$ cat src/rtl/hovalaag_pkg.sv
`default_nettype none
// +----------------------------------------------------------------------+
// | Module   : hovalaag_pkg                                              |
// | Purpose  : Shared constants, instruction field positions, state and  |
// |            reason encodings for the Hovalaag run sequencer.          |
// | Revision : 1.0  initial release                                      |
// +----------------------------------------------------------------------+
package hovalaag_pkg;

  // Datapath widths of the Hovalaag core
  localparam int DATA_W  = 12;
  localparam int INSTR_W = 32;
  localparam int PC_W    = 8;

  // Instruction fields the sequencer has to look at
  localparam int A_OP_HI    = 27;
  localparam int A_OP_LO    = 26;
  localparam int IN_SEL_BIT = 13;  // 0 = IN1, 1 = IN2 when A_op selects input
  localparam int OUT_EN_BIT = 14;  // instruction produces an output word
  localparam int HALT_CMP_HI = 27; // bits [31:28] are ignored for halt detection

  localparam logic [1:0] A_OP_INPUT = 2'b11;

  // Jump-to-self with long-form immediate; low byte carries the target PC
  localparam logic [INSTR_W-1:0] NOP_BASE = 32'h0000_9000;

  typedef enum logic [1:0] {
    ST_IDLE  = 2'd0,
    ST_RUN   = 2'd1,
    ST_FLUSH = 2'd2
  } seq_state_t;

  typedef enum logic [1:0] {
    REASON_HALT   = 2'b00,
    REASON_BUDGET = 2'b01,
    REASON_STOP   = 2'b10
  } reason_t;

  // Jump-to-self word for a given program counter
  function automatic logic [INSTR_W-1:0] nop_at(input logic [PC_W-1:0] pc);
    return NOP_BASE | {{(INSTR_W-PC_W){1'b0}}, pc};
  endfunction

endpackage
`default_nettype wire

$ cat src/rtl/hovalaag_sequencer_if.sv
`default_nettype none
// +----------------------------------------------------------------------+
// | Module   : hovalaag_sequencer_if                                     |
// | Purpose  : Host-side stream bundle: two input pushes into the        |
// |            sequencer and one output pop from it.                     |
// | Revision : 1.0  initial release                                      |
// +----------------------------------------------------------------------+
interface hovalaag_sequencer_if;
  import hovalaag_pkg::*;

  logic [DATA_W-1:0] in1_data;
  logic              in1_valid;
  logic              in1_ready;
  logic [DATA_W-1:0] in2_data;
  logic              in2_valid;
  logic              in2_ready;
  logic [DATA_W-1:0] out_data;
  logic              out_sel;
  logic              out_valid;
  logic              out_ready;

  // Host side: pushes inputs, pops outputs
  modport master (
    output in1_data, in1_valid,
    input  in1_ready,
    output in2_data, in2_valid,
    input  in2_ready,
    input  out_data, out_sel, out_valid,
    output out_ready
  );

  // Sequencer side
  modport slave (
    input  in1_data, in1_valid,
    output in1_ready,
    input  in2_data, in2_valid,
    output in2_ready,
    output out_data, out_sel, out_valid,
    input  out_ready
  );

endinterface
`default_nettype wire

$ cat src/rtl/hovalaag_fifo.sv
`default_nettype none
// +----------------------------------------------------------------------+
// | Module   : hovalaag_fifo                                             |
// | Purpose  : Synchronous first-word-fall-through FIFO with occupancy   |
// |            count. Head reads as zero while empty. Push is refused    |
// |            when full, pop is refused when empty.                     |
// | Revision : 1.0  initial release                                      |
// +----------------------------------------------------------------------+
module hovalaag_fifo #(
  parameter int WIDTH = 12,
  parameter int DEPTH = 16
) (
  input  logic                     clk,
  input  logic                     rst,
  input  logic                     push,
  input  logic [WIDTH-1:0]         push_data,
  input  logic                     pop,
  output logic [WIDTH-1:0]         pop_data,
  output logic                     empty,
  output logic [$clog2(DEPTH):0]   count
);

  localparam int AW = $clog2(DEPTH);
  localparam logic [AW-1:0] c_ptr_one   = AW'(1);
  localparam logic [AW:0]   c_cnt_one   = (AW+1)'(1);
  localparam logic [AW:0]   c_cnt_full  = (AW+1)'(DEPTH);

  logic [WIDTH-1:0] r_mem [DEPTH];
  logic [AW-1:0]    r_wr_ptr;
  logic [AW-1:0]    r_rd_ptr;
  logic [AW:0]      r_count;

  logic w_full;
  logic w_do_push;
  logic w_do_pop;

  assign w_full    = (r_count == c_cnt_full);
  assign empty     = (r_count == '0);
  assign count     = r_count;
  assign w_do_push = push && !w_full;
  assign w_do_pop  = pop && !empty;
  assign pop_data  = empty ? '0 : r_mem[r_rd_ptr];

  // Pointer and occupancy bookkeeping
  always_ff @(posedge clk or posedge rst) begin
    if (rst) begin
      r_wr_ptr <= '0;
      r_rd_ptr <= '0;
      r_count  <= '0;
    end else begin
      if (w_do_push) r_wr_ptr <= r_wr_ptr + c_ptr_one;
      if (w_do_pop)  r_rd_ptr <= r_rd_ptr + c_ptr_one;
      case ({w_do_push, w_do_pop})
        2'b10:   r_count <= r_count + c_cnt_one;
        2'b01:   r_count <= r_count - c_cnt_one;
        default: r_count <= r_count;
      endcase
    end
  end

  // Storage array; contents are don't-care until written
  always_ff @(posedge clk) begin
    if (w_do_push) r_mem[r_wr_ptr] <= push_data;
  end

endmodule
`default_nettype wire

$ cat src/rtl/hovalaag_sequencer.sv
`default_nettype none
// +----------------------------------------------------------------------+
// | Module   : hovalaag_sequencer                                        |
// | Purpose  : Run controller around one Hovalaag core. Buffers the two  |
// |            input streams and the output stream, holds the core in    |
// |            reset while idle, stalls it with a jump-to-self NOP when  |
// |            I/O cannot proceed, and ends runs on halt, budget or stop.|
// | Revision : 1.0  initial release                                      |
// +----------------------------------------------------------------------+
module hovalaag_sequencer
  import hovalaag_pkg::*;
#(
  parameter int IN_DEPTH  = 16,
  parameter int OUT_DEPTH = 16,
  parameter int CNT_W     = 16
) (
  input  logic                clk,
  input  logic                rst,
  input  logic                start,
  input  logic                stop,
  input  logic [CNT_W-1:0]    max_instr,
  output logic                busy,
  output logic                done,
  output logic [1:0]          reason,
  output logic [CNT_W-1:0]    instr_count,
  output logic [CNT_W-1:0]    stall_count,
  hovalaag_sequencer_if.slave host,
  input  logic [INSTR_W-1:0]  mem_instr,
  input  logic [PC_W-1:0]     cpu_pc,
  output logic [INSTR_W-1:0]  cpu_instr,
  output logic                cpu_rst,
  output logic [DATA_W-1:0]   cpu_in1,
  output logic [DATA_W-1:0]   cpu_in2,
  input  logic                cpu_in1_adv,
  input  logic                cpu_in2_adv,
  input  logic [DATA_W-1:0]   cpu_out,
  input  logic                cpu_out_valid,
  input  logic                cpu_out_select
);

  localparam int IN_AW  = $clog2(IN_DEPTH);
  localparam int OUT_AW = $clog2(OUT_DEPTH);

  localparam logic [IN_AW:0]   c_in_full   = (IN_AW+1)'(IN_DEPTH);
  localparam logic [OUT_AW:0]  c_out_depth = (OUT_AW+1)'(OUT_DEPTH);
  localparam logic [OUT_AW:0]  c_out_one   = (OUT_AW+1)'(1);
  localparam logic [CNT_W-1:0] c_cnt_one   = CNT_W'(1);
  localparam logic [CNT_W-1:0] c_cnt_max   = {CNT_W{1'b1}};

  // --------------------------------------------------------------------
  // State
  // --------------------------------------------------------------------
  seq_state_t       r_state;
  seq_state_t       w_state_next;
  reason_t          r_reason;
  reason_t          w_reason_code;
  logic [CNT_W-1:0] r_instr_count;
  logic [CNT_W-1:0] r_stall_count;
  logic [CNT_W-1:0] r_budget;
  logic             r_done;

  // --------------------------------------------------------------------
  // FIFO side signals
  // --------------------------------------------------------------------
  logic              w_in1_empty;
  logic              w_in2_empty;
  logic [IN_AW:0]    w_in1_count;
  logic [IN_AW:0]    w_in2_count;
  logic              w_out_empty;
  logic [OUT_AW:0]   w_out_count;
  logic [DATA_W:0]   w_out_head;
  logic              w_out_push;

  // --------------------------------------------------------------------
  // Decode / control
  // --------------------------------------------------------------------
  logic              w_a_from_input;
  logic              w_need_in1;
  logic              w_need_in2;
  logic              w_need_out;
  logic [OUT_AW:0]   w_out_free;
  logic [OUT_AW:0]   w_out_need;
  logic              w_stall;
  logic              w_is_halt;
  logic              w_budget_hit;
  logic [INSTR_W-1:0] w_nop;
  logic              w_issue;
  logic              w_stall_cycle;
  logic              w_end_run;
  logic              w_start_run;

  // Input FIFO 1: host push, core consume
  hovalaag_fifo #(
    .WIDTH (DATA_W),
    .DEPTH (IN_DEPTH)
  ) u_in1_fifo (
    .clk       (clk),
    .rst       (rst),
    .push      (host.in1_valid),
    .push_data (host.in1_data),
    .pop       (cpu_in1_adv),
    .pop_data  (cpu_in1),
    .empty     (w_in1_empty),
    .count     (w_in1_count)
  );

  // Input FIFO 2: host push, core consume
  hovalaag_fifo #(
    .WIDTH (DATA_W),
    .DEPTH (IN_DEPTH)
  ) u_in2_fifo (
    .clk       (clk),
    .rst       (rst),
    .push      (host.in2_valid),
    .push_data (host.in2_data),
    .pop       (cpu_in2_adv),
    .pop_data  (cpu_in2),
    .empty     (w_in2_empty),
    .count     (w_in2_count)
  );

  // Output FIFO entries carry the select bit above the data word
  hovalaag_fifo #(
    .WIDTH (DATA_W + 1),
    .DEPTH (OUT_DEPTH)
  ) u_out_fifo (
    .clk       (clk),
    .rst       (rst),
    .push      (w_out_push),
    .push_data ({cpu_out_select, cpu_out}),
    .pop       (host.out_ready),
    .pop_data  (w_out_head),
    .empty     (w_out_empty),
    .count     (w_out_count)
  );

  assign host.in1_ready = (w_in1_count != c_in_full);
  assign host.in2_ready = (w_in2_count != c_in_full);
  assign host.out_data  = w_out_head[DATA_W-1:0];
  assign host.out_sel   = w_out_head[DATA_W];
  assign host.out_valid = !w_out_empty;

  // Trailing core output is still captured in FLUSH; IDLE output is noise
  // from a core held in reset.
  assign w_out_push = cpu_out_valid && (r_state != ST_IDLE);

  // I/O requirements of the instruction at the current PC
  assign w_a_from_input = (mem_instr[A_OP_HI:A_OP_LO] == A_OP_INPUT);
  assign w_need_in1     = w_a_from_input && !mem_instr[IN_SEL_BIT];
  assign w_need_in2     = w_a_from_input &&  mem_instr[IN_SEL_BIT];
  assign w_need_out     = mem_instr[OUT_EN_BIT];

  // An OUT instruction needs room for its own word plus any word the core
  // is emitting right now. A simultaneous host pop is not credited.
  assign w_out_free = c_out_depth - w_out_count;
  assign w_out_need = c_out_one + (OUT_AW+1)'(cpu_out_valid);

  assign w_stall = (w_need_in1 && w_in1_empty) ||
                   (w_need_in2 && w_in2_empty) ||
                   (w_need_out && (w_out_free < w_out_need));

  assign w_nop        = nop_at(cpu_pc);
  assign w_is_halt    = (mem_instr[HALT_CMP_HI:0] == w_nop[HALT_CMP_HI:0]);
  assign w_budget_hit = (r_budget != '0) && (r_instr_count == r_budget);
  assign w_start_run  = (r_state == ST_IDLE) && start;

  // Next-state and per-cycle issue decisions
  always_comb begin
    w_state_next  = r_state;
    w_reason_code = REASON_HALT;
    w_issue       = 1'b0;
    w_stall_cycle = 1'b0;
    w_end_run     = 1'b0;
    case (r_state)
      ST_IDLE: begin
        if (start) w_state_next = ST_RUN;
      end
      ST_RUN: begin
        if (stop) begin
          w_state_next  = ST_FLUSH;
          w_reason_code = REASON_STOP;
          w_end_run     = 1'b1;
        end else if (w_budget_hit) begin
          w_state_next  = ST_FLUSH;
          w_reason_code = REASON_BUDGET;
          w_end_run     = 1'b1;
        end else if (w_stall) begin
          w_stall_cycle = 1'b1;
        end else begin
          w_issue = 1'b1;
          if (w_is_halt) begin
            w_state_next  = ST_FLUSH;
            w_reason_code = REASON_HALT;
            w_end_run     = 1'b1;
          end
        end
      end
      ST_FLUSH: begin
        w_state_next = ST_IDLE;
      end
      default: begin
        w_state_next = ST_IDLE;
      end
    endcase
  end

  // State register
  always_ff @(posedge clk or posedge rst) begin
    if (rst) r_state <= ST_IDLE;
    else     r_state <= w_state_next;
  end

  // Run counters, budget latch, end reason and completion pulse
  always_ff @(posedge clk or posedge rst) begin
    if (rst) begin
      r_instr_count <= '0;
      r_stall_count <= '0;
      r_budget      <= '0;
      r_reason      <= REASON_HALT;
      r_done        <= 1'b0;
    end else begin
      r_done <= (r_state == ST_FLUSH);
      if (w_start_run) begin
        r_instr_count <= '0;
        r_stall_count <= '0;
        r_budget      <= max_instr;
        r_reason      <= REASON_HALT;
      end
      if (w_issue) r_instr_count <= r_instr_count + c_cnt_one;
      if (w_stall_cycle && (r_stall_count != c_cnt_max))
        r_stall_count <= r_stall_count + c_cnt_one;
      if (w_end_run) r_reason <= w_reason_code;
    end
  end

  assign cpu_instr   = w_issue ? mem_instr : w_nop;
  assign cpu_rst     = (r_state == ST_IDLE);
  assign busy        = (r_state != ST_IDLE);
  assign done        = r_done;
  assign reason      = r_reason;
  assign instr_count = r_instr_count;
  assign stall_count = r_stall_count;

endmodule
`default_nettype wire

$ cat src/flat_wrapper.sv
// flat-port wrapper written by rule: the top's interface ports become plain ports
module hovalaag_sequencer_flat import hovalaag_pkg::*;
#(
  parameter int IN_DEPTH  = 16,
  parameter int OUT_DEPTH = 16,
  parameter int CNT_W     = 16
)
  (clk, rst, start, stop, max_instr, busy, done, reason, instr_count, stall_count, mem_instr, cpu_pc, cpu_instr, cpu_rst, cpu_in1, cpu_in2, cpu_in1_adv, cpu_in2_adv, cpu_out, cpu_out_valid, cpu_out_select, host_in1_data, host_in1_valid, host_in1_ready, host_in2_data, host_in2_valid, host_in2_ready, host_out_data, host_out_sel, host_out_valid, host_out_ready);
  hovalaag_sequencer_if host_i ();
  input  logic clk;
  input  logic rst;
  input  logic start;
  input  logic stop;
  input  logic [CNT_W-1:0] max_instr;
  output logic busy;
  output logic done;
  output logic [1:0] reason;
  output logic [CNT_W-1:0] instr_count;
  output logic [CNT_W-1:0] stall_count;
  input  logic [INSTR_W-1:0] mem_instr;
  input  logic [PC_W-1:0] cpu_pc;
  output logic [INSTR_W-1:0] cpu_instr;
  output logic cpu_rst;
  output logic [DATA_W-1:0] cpu_in1;
  output logic [DATA_W-1:0] cpu_in2;
  input  logic cpu_in1_adv;
  input  logic cpu_in2_adv;
  input  logic [DATA_W-1:0] cpu_out;
  input  logic cpu_out_valid;
  input  logic cpu_out_select;
  input wire logic [$bits(host_i.in1_data)-1:0] host_in1_data;
  input wire logic [$bits(host_i.in1_valid)-1:0] host_in1_valid;
  output wire logic [$bits(host_i.in1_ready)-1:0] host_in1_ready;
  input wire logic [$bits(host_i.in2_data)-1:0] host_in2_data;
  input wire logic [$bits(host_i.in2_valid)-1:0] host_in2_valid;
  output wire logic [$bits(host_i.in2_ready)-1:0] host_in2_ready;
  output wire logic [$bits(host_i.out_data)-1:0] host_out_data;
  output wire logic [$bits(host_i.out_sel)-1:0] host_out_sel;
  output wire logic [$bits(host_i.out_valid)-1:0] host_out_valid;
  input wire logic [$bits(host_i.out_ready)-1:0] host_out_ready;
  assign host_i.in1_data = host_in1_data;
  assign host_i.in1_valid = host_in1_valid;
  assign host_in1_ready = host_i.in1_ready;
  assign host_i.in2_data = host_in2_data;
  assign host_i.in2_valid = host_in2_valid;
  assign host_in2_ready = host_i.in2_ready;
  assign host_out_data = host_i.out_data;
  assign host_out_sel = host_i.out_sel;
  assign host_out_valid = host_i.out_valid;
  assign host_i.out_ready = host_out_ready;
  hovalaag_sequencer #(.IN_DEPTH(IN_DEPTH), .OUT_DEPTH(OUT_DEPTH), .CNT_W(CNT_W)) u_core (.clk(clk), .rst(rst), .start(start), .stop(stop), .max_instr(max_instr), .busy(busy), .done(done), .reason(reason), .instr_count(instr_count), .stall_count(stall_count), .host(host_i), .mem_instr(mem_instr), .cpu_pc(cpu_pc), .cpu_instr(cpu_instr), .cpu_rst(cpu_rst), .cpu_in1(cpu_in1), .cpu_in2(cpu_in2), .cpu_in1_adv(cpu_in1_adv), .cpu_in2_adv(cpu_in2_adv), .cpu_out(cpu_out), .cpu_out_valid(cpu_out_valid), .cpu_out_select(cpu_out_select));
endmodule
$ cat config.mk
export PLATFORM = asap7
export DESIGN_NAME = hovalaag_sequencer_flat
export DESIGN_NICKNAME = d
export VERILOG_FILES = /design/src/rtl/hovalaag_pkg.sv /design/src/rtl/hovalaag_sequencer_if.sv /design/src/rtl/hovalaag_fifo.sv /design/src/rtl/hovalaag_sequencer.sv /design/src/flat_wrapper.sv
export SDC_FILE = /design/constraint.sdc
export NUM_CORES = 1
export LEC_CHECK = 0
export BUFFER_PORTS_ARGS = -buffer_cell BUFx2_ASAP7_75t_R
export CORE_UTILIZATION = 50
export CORNER = BC
export DETAILED_ROUTE_END_ITERATION = 8
export PLACE_DENSITY = 0.72
export SETUP_SLACK_MARGIN = 5.0
export SYNTH_ARGS = -nofsm -noshare
export SYNTH_HDL_FRONTEND = slang
export SYNTH_HIERARCHICAL = 1
export SYNTH_MINIMUM_KEEP_SIZE = 0
export SYNTH_SLANG_ARGS = --single-unit
export TNS_END_PERCENT = 10
$ cat constraint.sdc
# times in ps, capacitances in fF
create_clock -name clk -period 275 [get_ports clk]
set_input_delay 27.5 -clock clk [delete_from_list [all_inputs] [get_ports clk]]
set_output_delay 27.5 -clock clk [all_outputs]
set_load 5 [all_outputs]
==> metrics.md, run 1 <==
| Metric | Value |
|---|---|
| Outcome | finished, violations left |
| Failing checks | setup timing |
| Starting Density | 50.5% |
| Clk sinks | 684 |
| CP Capture Type | output port |
| DRC violations left | 0 |
| Syn Std Cell Area | 482 um2 |
| Post-Route Skew | 8.47 ps |
| Die Ht | 33.0 um |
| Input/output buffers | 211 |
| Core Box Area | 954 um2 |
| Largest net degree at the start of global routing | 40 |
| Total power | 0.0213 W |
| Share of cells above drive strength 1 | 29.9% |
| CTS max path bufs | 3 |
| Avg Cell Area, Syn | 0.128 um2 |
| Pwr dens | 39,700 nW/um2 |
| Routed via count | 32,900 |
| Static Leakage | 333 nW |
| Cell row count | 114 |
| Critical path class | register to output port |
| Relative slew slack | 69.0% |
| WL M2 | 4150 um |
| Max-slew violation count | 0 |
| Hold Path Class | primary input to register |
| Worst Tran Pin Value | 99.2 ps |
| Area contributors post-synth | DFFHQNx1, NOR2x1, AO21x1 |
| Post-synth top area cell | DFFHQNx1 |
| # IOs | 212 |
| H-tree depth | 2 |
| Final Hold Violating Endpoints | 0 |
| DRT iter0 DRCs | 734 |
| Synth-to-layout area growth | 11.4% |
| DIE WIDTH | 33.0 um |
| Nets | 4,250 |
| Slack of the critical path | -55.7 ps |
| DPL Wire Length | 6350 um |
| Commonest non-fill, non-tap cell in the layout | DFFHQNx1 |
| Grt ovf | 0 |
| Critical path fanouts, max | 8 |
| Setup-failing EPs final | 80 |
| Yosys warns | 36 |
| Commonest non-fill, non-tap cells in the layout | DFFHQNx1, NOR2x1, AO21x1 |
| Fin util | 56.3% |
| Register area | 208 um2 |
| Vias in the first global route | 29,300 |
| Clock Root Buffer | BUFx8 |
| Register area share after synthesis | 43.1% |
| Clk Latency, worst-skew pair | 77 ps |
| Worst endpoint required time | 248 ps |
| Routed M3 length | 4670 um |
| CTS tree | built |
| Clock buffer count from CTS | 37 |
| Max-cap violations | 0 |
| Worst slack, placed | 0.957 ps |
| Crit path DAT | 303 ps |
| Hold slack | 6.20 ps |
| RSZ-0062 raised after global routing | true |
| CP startpoint kind | register |
| Period utilisation layout | 120% |
| Avg Vias per Cell | 7.39 |
| FILL cells | 4,838 |
| FF+latch count, synth | 684 |
| Post-Synthesis Cells | 3,776 |
| Drt pass-1 iters | 4 |
| Synth cell types | 41 |
| Fmax | 3.02 GHz |
| Post-route cell area | 537 um2 |
| Area of the multi-input gates | 233 um2 |
| Area of the die | 1090 um2 |
| Worst vdd ir | 14,500 uV |
| Routability cong. | 0.607 |
| Routed wl M4 | 1060 um |
| Clk pin slew, worst setup/hold paths | 19 ps |
| WL final | 10,100 um |
| DP Area | 500 um2 |
| WL per Instance | 2.26 um |
| ANT nets after route | 0 |
| First-pass GRT wire length | 15,400 um |
| GRT Resource Usage Total | 10.9% |
| Antenna cells | 0 |
| Period minus WS final | 331 ps |
| Yosys top cell area share | 35.8% |
area by class of cell:
| type | count | share of cell area (%) |
|---|---|---|
| clock buffers | 54 | 2.82 |
| multi-input cells | 2375 | 43.4 |
| well taps | 286 | 1.55 |
| inverters | 404 | 3.33 |
| flip-flops and latches | 684 | 38.7 |
| repair buffers | 547 | 9.20 |
| tie cells | 92 | 0.750 |
| clock inverters | 14 | 0.318 |
layer usage:
layer | track usage, % | share of wire (%) | up-vias
M1 | - | - | 13100
M2 | 27.6 | 41 | 17900
M3 | 21.3 | 46 | 1705
M4 | 2.74 | 11 | 148
M5 | 1.58 | 1.8 | 2
M6 | 0 | 0 | 0
M7 | 0 | 0 | -
logic make-up after synthesis:
logic type	after synthesis	synth area share, %
other	4	0.0363
xor gates and xnor gates	51	1.70
DFF	684	43.1
buffers and inverters	716	9.01
and+or+nand+nor	1272	24.0
AOI/OAI and AO/OA	1043	22.0
adders and majority gates	6	0.254
registers in the layout (all words and copies together), names as in the netlist, 4 cells and up:
register,count
u_core/instr_count,16
u_core/r_budget,16
u_core/stall_count,16
u_core/u_in1_fifo/count,5
u_core/u_in1_fifo/r_mem,192
u_core/u_in1_fifo/r_rd_ptr,4
u_core/u_in1_fifo/r_wr_ptr,4
u_core/u_in2_fifo/count,5
u_core/u_in2_fifo/r_mem,192
u_core/u_in2_fifo/r_rd_ptr,4
u_core/u_in2_fifo/r_wr_ptr,4
u_core/u_out_fifo/count,5
u_core/u_out_fifo/r_mem,208
u_core/u_out_fifo/r_rd_ptr,4
u_core/u_out_fifo/r_wr_ptr,4
final timing paths:
path	startpoint	to	slack [ps]	cells after the start
max	u_core/r_budget[11]	cpu_instr[2]	-56	8
min in group asynchronous	rst	u_core/u_in2_fifo/r_rd_ptr[3]	14	5
min	host_in1_data[11]	u_core/u_in1_fifo/r_mem[3][11]	6	4
min reg2reg	u_core/stall_count[15]	u_core/stall_count[15]	41	1
max reg2reg	u_core/r_budget[10]	u_core/stall_count[5]	-7	9
max in group asynchronous	rst	u_core/stall_count[12]	224	6
synth_stat cells (all sizes together):
cell type	count
DFFASRHQN	92
XNOR2	32
AND2	53
NOR2	558
BUF	312
FA	6
OA31	1
NAND2	400
AOI21	14
AND4	46
OR2	13
OR3	18
AO22	38
AO21	555
OAI21	9
DFFHQN	592
INV	404
AND5	14
AO32	6
OR5	17
TIEHI	4
AO221	8
AOI22	4
OR4	91
AOI211	2
OA21	101
OA211	304
XOR2	19
AO31	1
AND3	60
NOR3	2
stage by stage:
stage | TNS [ps] | cells
6_report | -3057 | 4456
2_1_floorplan | -8.48 | 3864
3_3_place_gp | 0 | 4196
3_5_place_dp | 0 | 4196
5_1_grt | -3965 | 4456
4_1_cts | -3277 | 4454
worst max-delay path, stage by stage (launching register included):
cell	delay, ps
DFFASRHQNx1	49
AND4x1	25
AND5x1	32
AO21x1	19
OA31x2	30
BUFx6f	19
AND3x1	19
AO21x1	12
BUFx3	17
power breakdown:
group / internal, W / switching (W)
Clock: 0.00160 / 0.00141
Sequential: 0.00701 / 0.00152
Combinational: 0.00524 / 0.00452
Total: 0.0138 / 0.00745
timing repair:
item,4_1_cts,5_1_grt
hold endpoints to repair,723,0
endpoints found under the setup margin,72,87
hold buffers,167,0
gates cloned,3,1
setup buffers,20,1
gates resized for setup,135,29
pin swaps,33,21
No activity file was read; power rests on OpenSTA's default activity.
==> run 2, diff against run 1 <==
--- a/config.mk
+++ b/config.mk
@@ -6,14 +6,12 @@
 export NUM_CORES = 1
 export LEC_CHECK = 0
 export BUFFER_PORTS_ARGS = -buffer_cell BUFx2_ASAP7_75t_R
-export CORE_UTILIZATION = 50
+export CORE_UTILIZATION = 40
 export CORNER = BC
 export DETAILED_ROUTE_END_ITERATION = 8
-export PLACE_DENSITY = 0.72
 export SETUP_SLACK_MARGIN = 5.0
 export SYNTH_ARGS = -nofsm -noshare
 export SYNTH_HDL_FRONTEND = slang
 export SYNTH_HIERARCHICAL = 1
 export SYNTH_MINIMUM_KEEP_SIZE = 0
 export SYNTH_SLANG_ARGS = --single-unit
-export TNS_END_PERCENT = 10
==> metrics.md, run 2 (synthesized netlist as in run 1, its figures left out) <==
| Metric | Value |
|---|---|
| Vias in the first global route | 29,300 |
| Nets | 4,389 |
| Failing checks | setup timing |
| DPL Wire Length | 6560 um |
| Critical path launch point | u_core/r_budget[8] |
| CP Capture Type | output port |
| Slack of the critical path | -60.2 ps |
| DIE WIDTH | 36.7 um |
| Clk Latency, worst-skew pair | 79 ps |
| Outcome | finished, violations left |
| Max reg flops | 208 |
| Fin util | 46.9% |
| Die Ht | 36.7 um |
| Worst R2R Start | u_core/r_state[1] |
| Relative slew slack | 46.0% |
| First-pass GRT wire length | 16,700 um |
| Clock buffer count from CTS | 39 |
| Period minus WS final | 335 ps |
| Core Box Area | 1200 um2 |
| Clk pin slew, worst setup/hold paths | 15 ps |
| Worst endpoint required time | 248 ps |
| WP depth | 8 |
| Static Leakage | 356 nW |
| Routed via count | 34,000 |
| Avg Vias per Cell | 7.34 |
| Commonest non-fill, non-tap cells in the layout | DFFHQNx1, NOR2x1, AO21x1 |
| CP endpoint | cpu_instr[0] |
| Final Hold Violating Endpoints | 0 |
| CP startpoint kind | register |
| Crit path DAT | 308 ps |
| Top reg by flops | u_core/u_out_fifo/r_mem |
| Hold Path Class | primary input to async pin |
| Synth-to-layout area growth | 16.7% |
| Worst Tran Pin Value | 173 ps |
| FILL cells | 5,923 |
| DRC violations left | 0 |
| Critical path fanouts, max | 6 |
| Crit-path cells | AND4x1 -> AND5x1 -> AO21x1 -> OA31x2 -> BUFx6f -> AND3x1 -> AO21x1 -> BUFx3 |
| Total power | 0.0231 W |
| CTS tree | built |
| Clock Root Buffer | BUFx8 |
| FF-to-FF setup slack | -6 ps |
| Fmax | 2.98 GHz |
| Largest registers | u_core/u_out_fifo/r_mem (208), u_core/u_in1_fifo/r_mem (192), u_core/u_in2_fifo/r_mem (192) |
| Share of cells above drive strength 1 | 33.5% |
| DRT iter0 DRCs | 741 |
| Period utilisation layout | 122% |
| Area of the die | 1350 um2 |
| Starting Density | 40.2% |
| Pwr dens | 41,000 nW/um2 |
| WL final | 11,400 um |
| Cell row count | 128 |
| Worst vdd ir | 10,100 uV |
| Commonest non-fill, non-tap cell in the layout | DFFHQNx1 |
| Crit path largest cell delay | 51 ps |
| CP Buf/Inv Count | 2 |
| Max-slew violation count | 0 |
| Largest net degree at the start of global routing | 54 |
| # IOs | 212 |
| Drt pass-1 iters | 4 |
| H-tree depth | 2 |
| Slowest cell on crit path | DFFASRHQNx1 |
| Grt ovf | 0 |
| Worst-case reg-to-reg path depth | 12 |
| Critical path class | register to output port |
| Clk sinks | 684 |
| RSZ-0062 raised after global routing | true |
| ANT nets after route | 0 |
| R2r endpoint | u_core/u_out_fifo/count[3] |
| Setup-failing EPs final | 70 |
| CP delay by family, top | simple AND/OR/NAND/NOR gates |
| GRT Resource Usage Total | 9.71% |
| Routability cong. | 0.574 |
| Setup TNS | -3157 ps |
| Crit-path most repeated cell | AO21x1 |
| WL per Instance | 2.45 um |
| CTS max path bufs | 3 |
| Input/output buffers | 211 |
| Post-Route Skew | 10.5 ps |
| Antenna cells | 0 |
| Max-cap violations | 0 |
==> run 2: cell types whose count changed in the layout (fill, tap and decap cells not counted), moves of 3 or more <==
cell,before,now
AO22x1,28,12
NOR2x1,557,550
BUFx8,9,6
BUFx16f,32,36
NOR2x2,1,8
BUFx3,130,154
AO22x2,10,26
NAND2x2,4,38
BUFx12f,10,50
BUFx6f,68,103
BUFx2,330,351
NAND2x1,397,363
BUFx4f,10,26
INVx6,1,5
==> run 2: where the power goes <==
part | leakage (nW) | switching [W] | total (W) | internal, W
Clock | 16.7 | 0.00143 | 0.00307 | 0.00164
Sequential | 98.1 | 0.00155 | 0.00856 | 0.00701
Combinational | 241 | 0.00503 | 0.0114 | 0.00639
==> run 2: layer usage <==
| metal | share of wire [%] | up-vias | GRT usage, % | wire, um |
|---|---|---|---|---|
| M1 | - | 13400 | - | - |
| M2 | 43 | 18800 | 24.7 | 4920 |
| M3 | 46 | 1598 | 18.8 | 5210 |
| M4 | 9.2 | 147 | 2.74 | 1040 |
| M5 | 1.6 | 2 | 1.24 | 182 |
| M6 | 0 | 0 | 0 | 0 |
| M7 | 0 | - | 0 | 0 |
==> run 2: how the worst min path moves through the flow <==
| stage | from | endpoint | slack, ps | cells past startpoint |
|---|---|---|---|---|
| 3_3_place_gp | u_core/stall_count[15] | u_core/stall_count[15] | 40 | 1 |
| 4_1_cts | host_in2_data[1] | u_core/u_in2_fifo/r_mem[2][1] | 0.1 | 4 |
| 6_report | rst | u_core/done | 2 | 5 |
| 5_1_grt | host_in2_data[10] | u_core/u_in2_fifo/r_mem[1][10] | 0.8 | 4 |
| 3_5_place_dp | u_core/stall_count[15] | u_core/stall_count[15] | 40 | 1 |
| 2_1_floorplan | stop | u_core/reason[1] | 29 | 1 |
==> run 2: worst min-delay path, cell delays in order <==
cell	delay, ps
BUFx2	11
BUFx2	13
BUFx2	14
INVx1	5
BUFx3	35
==> run 2: cell type report <==
class,count,area (um2),area share (%)
clock buffers,56,15.5,2.76
clock inverters,15,1.97,0.350
tie cells,92,4.02,0.716
repair buffers,683,70.7,12.6
flip-flops and latches,684,208,36.9
well taps,321,9.36,1.66
inverters,404,17.9,3.18
multi-input cells,2376,235,41.9
==> run 2: timing repair <==
| item | 4_1_cts | 5_1_grt |
|---|---|---|
| pin swaps | 140 | 84 |
| setup buffers | 60 | 18 |
| hold buffers | 186 | 0 |
| gates cloned | 53 | 15 |
| endpoints found under the setup margin | 80 | 84 |
| resized for setup | 355 | 74 |
| hold endpoints to repair | 735 | 0 |
==> run 2: through the flow <==
stage               setup slack (ps)  cell area [um2]  hold slack, ps  instances
global route                   -71.0              562           0.830       4631
detailed placement              3.32              501            40.1       4230
CTS                            -64.4              556           0.140       4600
finish                         -60.2              562            1.78       4631
global placement                5.83              501            40.2       4230
floorplan                      -8.48              487            29.5       3864
==> run 3, diff against run 2 <==
--- a/config.mk
+++ b/config.mk
@@ -12,6 +12,4 @@
 export SETUP_SLACK_MARGIN = 5.0
 export SYNTH_ARGS = -nofsm -noshare
 export SYNTH_HDL_FRONTEND = slang
-export SYNTH_HIERARCHICAL = 1
-export SYNTH_MINIMUM_KEEP_SIZE = 0
 export SYNTH_SLANG_ARGS = --single-unit
==> metrics.md, run 3 <==
| Metric | Value |
|---|---|
| Outcome | finished, violations left |
| Failing checks | setup timing |
| CTS max path bufs | 3 |
| Main synth FF type | DFFHQNx1 |
| Routability cong. | 0.555 |
| Worst slack, placed | 11.6 ps |
| DRC violations left | 0 |
| Post-synth top area cell | DFFHQNx1 |
| Sw frac | 34.3% |
| Critical path launch point | u_core.r_budget[0] |
| Clock buffer count from CTS | 39 |
| WL final | 11,500 um |
| CP startpoint kind | register |
| Critical path class | register to output port |
| Combinational Power Share | 51.8% |
| H-tree depth | 2 |
| DPL Wire Length | 6990 um |
| Die Ht | 37.0 um |
| Fmax | 3.04 GHz |
| Slack of the critical path | -54.0 ps |
| Starting Density | 40.3% |
| Share of power burned in registers | 35.5% |
| Area contributors post-synth | DFFHQNx1, AO21x1, NOR2x1 |
| Top reg by flops | u_core.u_out_fifo.r_mem |
| Yosys top cell area share | 35.2% |
| Period minus WS final | 329 ps |
| CP Capture Type | output port |
| Syn Std Cell Area | 490 um2 |
| Max reg flops | 208 |
| Max-slew violation count | 0 |
| Async SR Flop Fraction | 13.5% |
| CP endpoint | cpu_instr[0] |
| Clock Root Buffer | BUFx8 |
| Setup-failing EPs final | 69 |
| Relative slew slack | 48.1% |
| Clk pin slew, worst setup/hold paths | 15 ps |
| Count leader, synth | DFFHQNx1 |
| WL per Instance | 2.47 um |
| DIE WIDTH | 37.0 um |
| FF-to-FF setup slack | 15 ps |
| Worst Tran Pin Value | 166 ps |
| Register area share after synthesis | 42.3% |
| Yosys warns | 1 |
| Hold Path Class | primary input to register |
| Post-route cell area | 558 um2 |
| Crit path DAT | 302 ps |
| Worst vdd ir | 10,600 uV |
| Clk Latency, worst-skew pair | 78 ps |
| CTS tree | built |
| Antenna cells | 0 |
| Largest net degree at the start of global routing | 55 |
| Vias in the first global route | 30,700 |
| R2r endpoint | u_core.u_in1_fifo.r_mem[9][1] |
| Int Pwr | 0.0156 W |
| Commonest non-fill, non-tap cell in the layout | DFFHQNx1 |
| Clk sinks | 684 |
| Avg Vias per Cell | 7.56 |
| First-pass GRT wire length | 17,200 um |
| Area of the die | 1370 um2 |
| Commonest non-fill, non-tap cells in the layout | DFFHQNx1, AO21x1, NOR2x1 |
| Synth-to-layout area growth | 13.9% |
| Worst-case reg-to-reg path depth | 7 |
| Input/output buffers | 211 |
| Pwr dens | 42,600 nW/um2 |
| Drt pass-1 iters | 4 |
| Switching pwr | 0.00815 W |
| Post-synth top cells | DFFHQNx1, AO21x1, NOR2x1, INVx1, NAND2x1 |
| RSZ-0062 raised after global routing | true |
| # IOs | 212 |
| Largest registers | u_core.u_out_fifo.r_mem (208), u_core.u_in1_fifo.r_mem (192), u_core.u_in2_fifo.r_mem (192) |
| Share of cells above drive strength 1 | 31.9% |
| FF+latch count, synth | 684 |
| Synth cell types | 43 |
| Post-Synthesis Cells | 3,876 |
| Routed via count | 35,200 |
| Worst R2R Start | u_core.u_in1_fifo.count[0] |
| DRT iter0 DRCs | 786 |
| GRT Resource Usage Total | 9.76% |
| Max-cap violations | 0 |
| DP Area | 507 um2 |
| Grt ovf | 0 |
| Nets | 4,412 |
| Final Hold Violating Endpoints | 0 |
| Clk network pwr share | 12.7% |
| Post-Route Skew | 8.61 ps |
| Worst endpoint required time | 248 ps |
| Cell row count | 129 |
| Core Box Area | 1220 um2 |
| Period utilisation layout | 120% |
| Critical path fanouts, max | 5 |
| Avg Cell Area, Syn | 0.126 um2 |
| Static Leakage | 342 nW |
| ANT nets after route | 0 |
-- run 3: cell count changes in the layout (fill, tap and decap cells not counted), moves of 58 or more --
cell / change
AO21x1: +64
OA21x2: +87
AND3x1: +108
OR4x1: -72
NOR2x1: -58
OR3x1: +145
-- run 3: kinds of logic after synthesis --
| logic type | Yosys count | synth area share (%) |
|---|---|---|
| xor gates and xnor gates | 53 | 1.73 |
| AOI/OAI and AO/OA | 1173 | 24.0 |
| adders and majority gates | 3 | 0.125 |
| other | 1 | 0.00892 |
| DFF | 684 | 42.3 |
| buffers and inverters | 691 | 8.68 |
| and+or+nand+nor | 1271 | 23.1 |
-- run 3: layout make-up --
class,count,area [um2]
inverters,383,16.8
well taps,323,9.42
clock inverters,7,0.846
tie cells,92,4.02
fillers,6018,658
repair buffers,605,62.7
multi-input cells,2501,241
flip-flops and latches,684,208
clock buffers,65,16.0
-- run 3: power by group through the flow --
stage / registers (W) / logic (W) / clock network [W]
detailed placement: 0.00857 / 0.0107 / 0
finish: 0.00844 / 0.0123 / 0.00302
global placement: 0.00857 / 0.0106 / 0
global route: 0.00855 / 0.0128 / 0.00316
CTS: 0.00845 / 0.0120 / 0.00305
floorplan: 0.00846 / 0.00945 / 0
-- run 3: what timing repair did --
action / CTS / global route
endpoints found under the setup margin: 77 / 73
resized for setup: 285 / 51
pin swaps: 42 / 34
hold buffers: 178 / 1
cloned: 42 / 9
endpoints found under the hold margin: 661 / 4
setup buffers: 28 / 16
-- run 3: worst min-delay path by stage --
stage / from / end / depth (start not counted)
4_1_cts: host_in2_data[6] / u_core.u_in2_fifo.r_mem[10][6] / 4
3_5_place_dp: stop / u_core.reason[1] / 2
3_3_place_gp: stop / u_core.reason[1] / 2
2_1_floorplan: stop / u_core.reason[1] / 1
6_report: host_in1_data[1] / u_core.u_in1_fifo.r_mem[4][1] / 4
5_1_grt: host_in2_data[5] / u_core.u_in2_fifo.r_mem[10][5] / 4
-- run 3: worst max-delay path: stages, from the launching register on --
cell	delay, ps
DFFASRHQNx1	50
XOR2x2	24
OR4x1	26
OR5x1	31
OA31x2	24
BUFx3	20
NAND2x2	14
AO21x1	18
BUFx3	18
-- run 3: through the flow --
stage | cells | utilization [%] | hold slack [ps] | TNS, ps | power (W)
6_report | 4660 | 45.9 | 6.36 | -2885 | 0.0238
5_1_grt | 4660 | 45.9 | 1.49 | -3615 | 0.0245
4_1_cts | 4635 | 45.4 | 0.0645 | -3026 | 0.0235
3_5_place_dp | 4316 | 41.6 | 42.6 | 0 | 0.0192
3_3_place_gp | 4316 | 41.6 | 42.6 | 0 | 0.0192
2_1_floorplan | 3967 | - | 29.1 | 0 | 0.0179
-- run 3: layer usage --
metal	vias to the layer above	routed length [um]	track usage, %
M2	19600	4820	24.5
M6	0	0	0
M5	2	196	1.36
M4	160	983	1.67
M7	-	0	0
M3	1736	5530	19.9
M1	13700	-	-
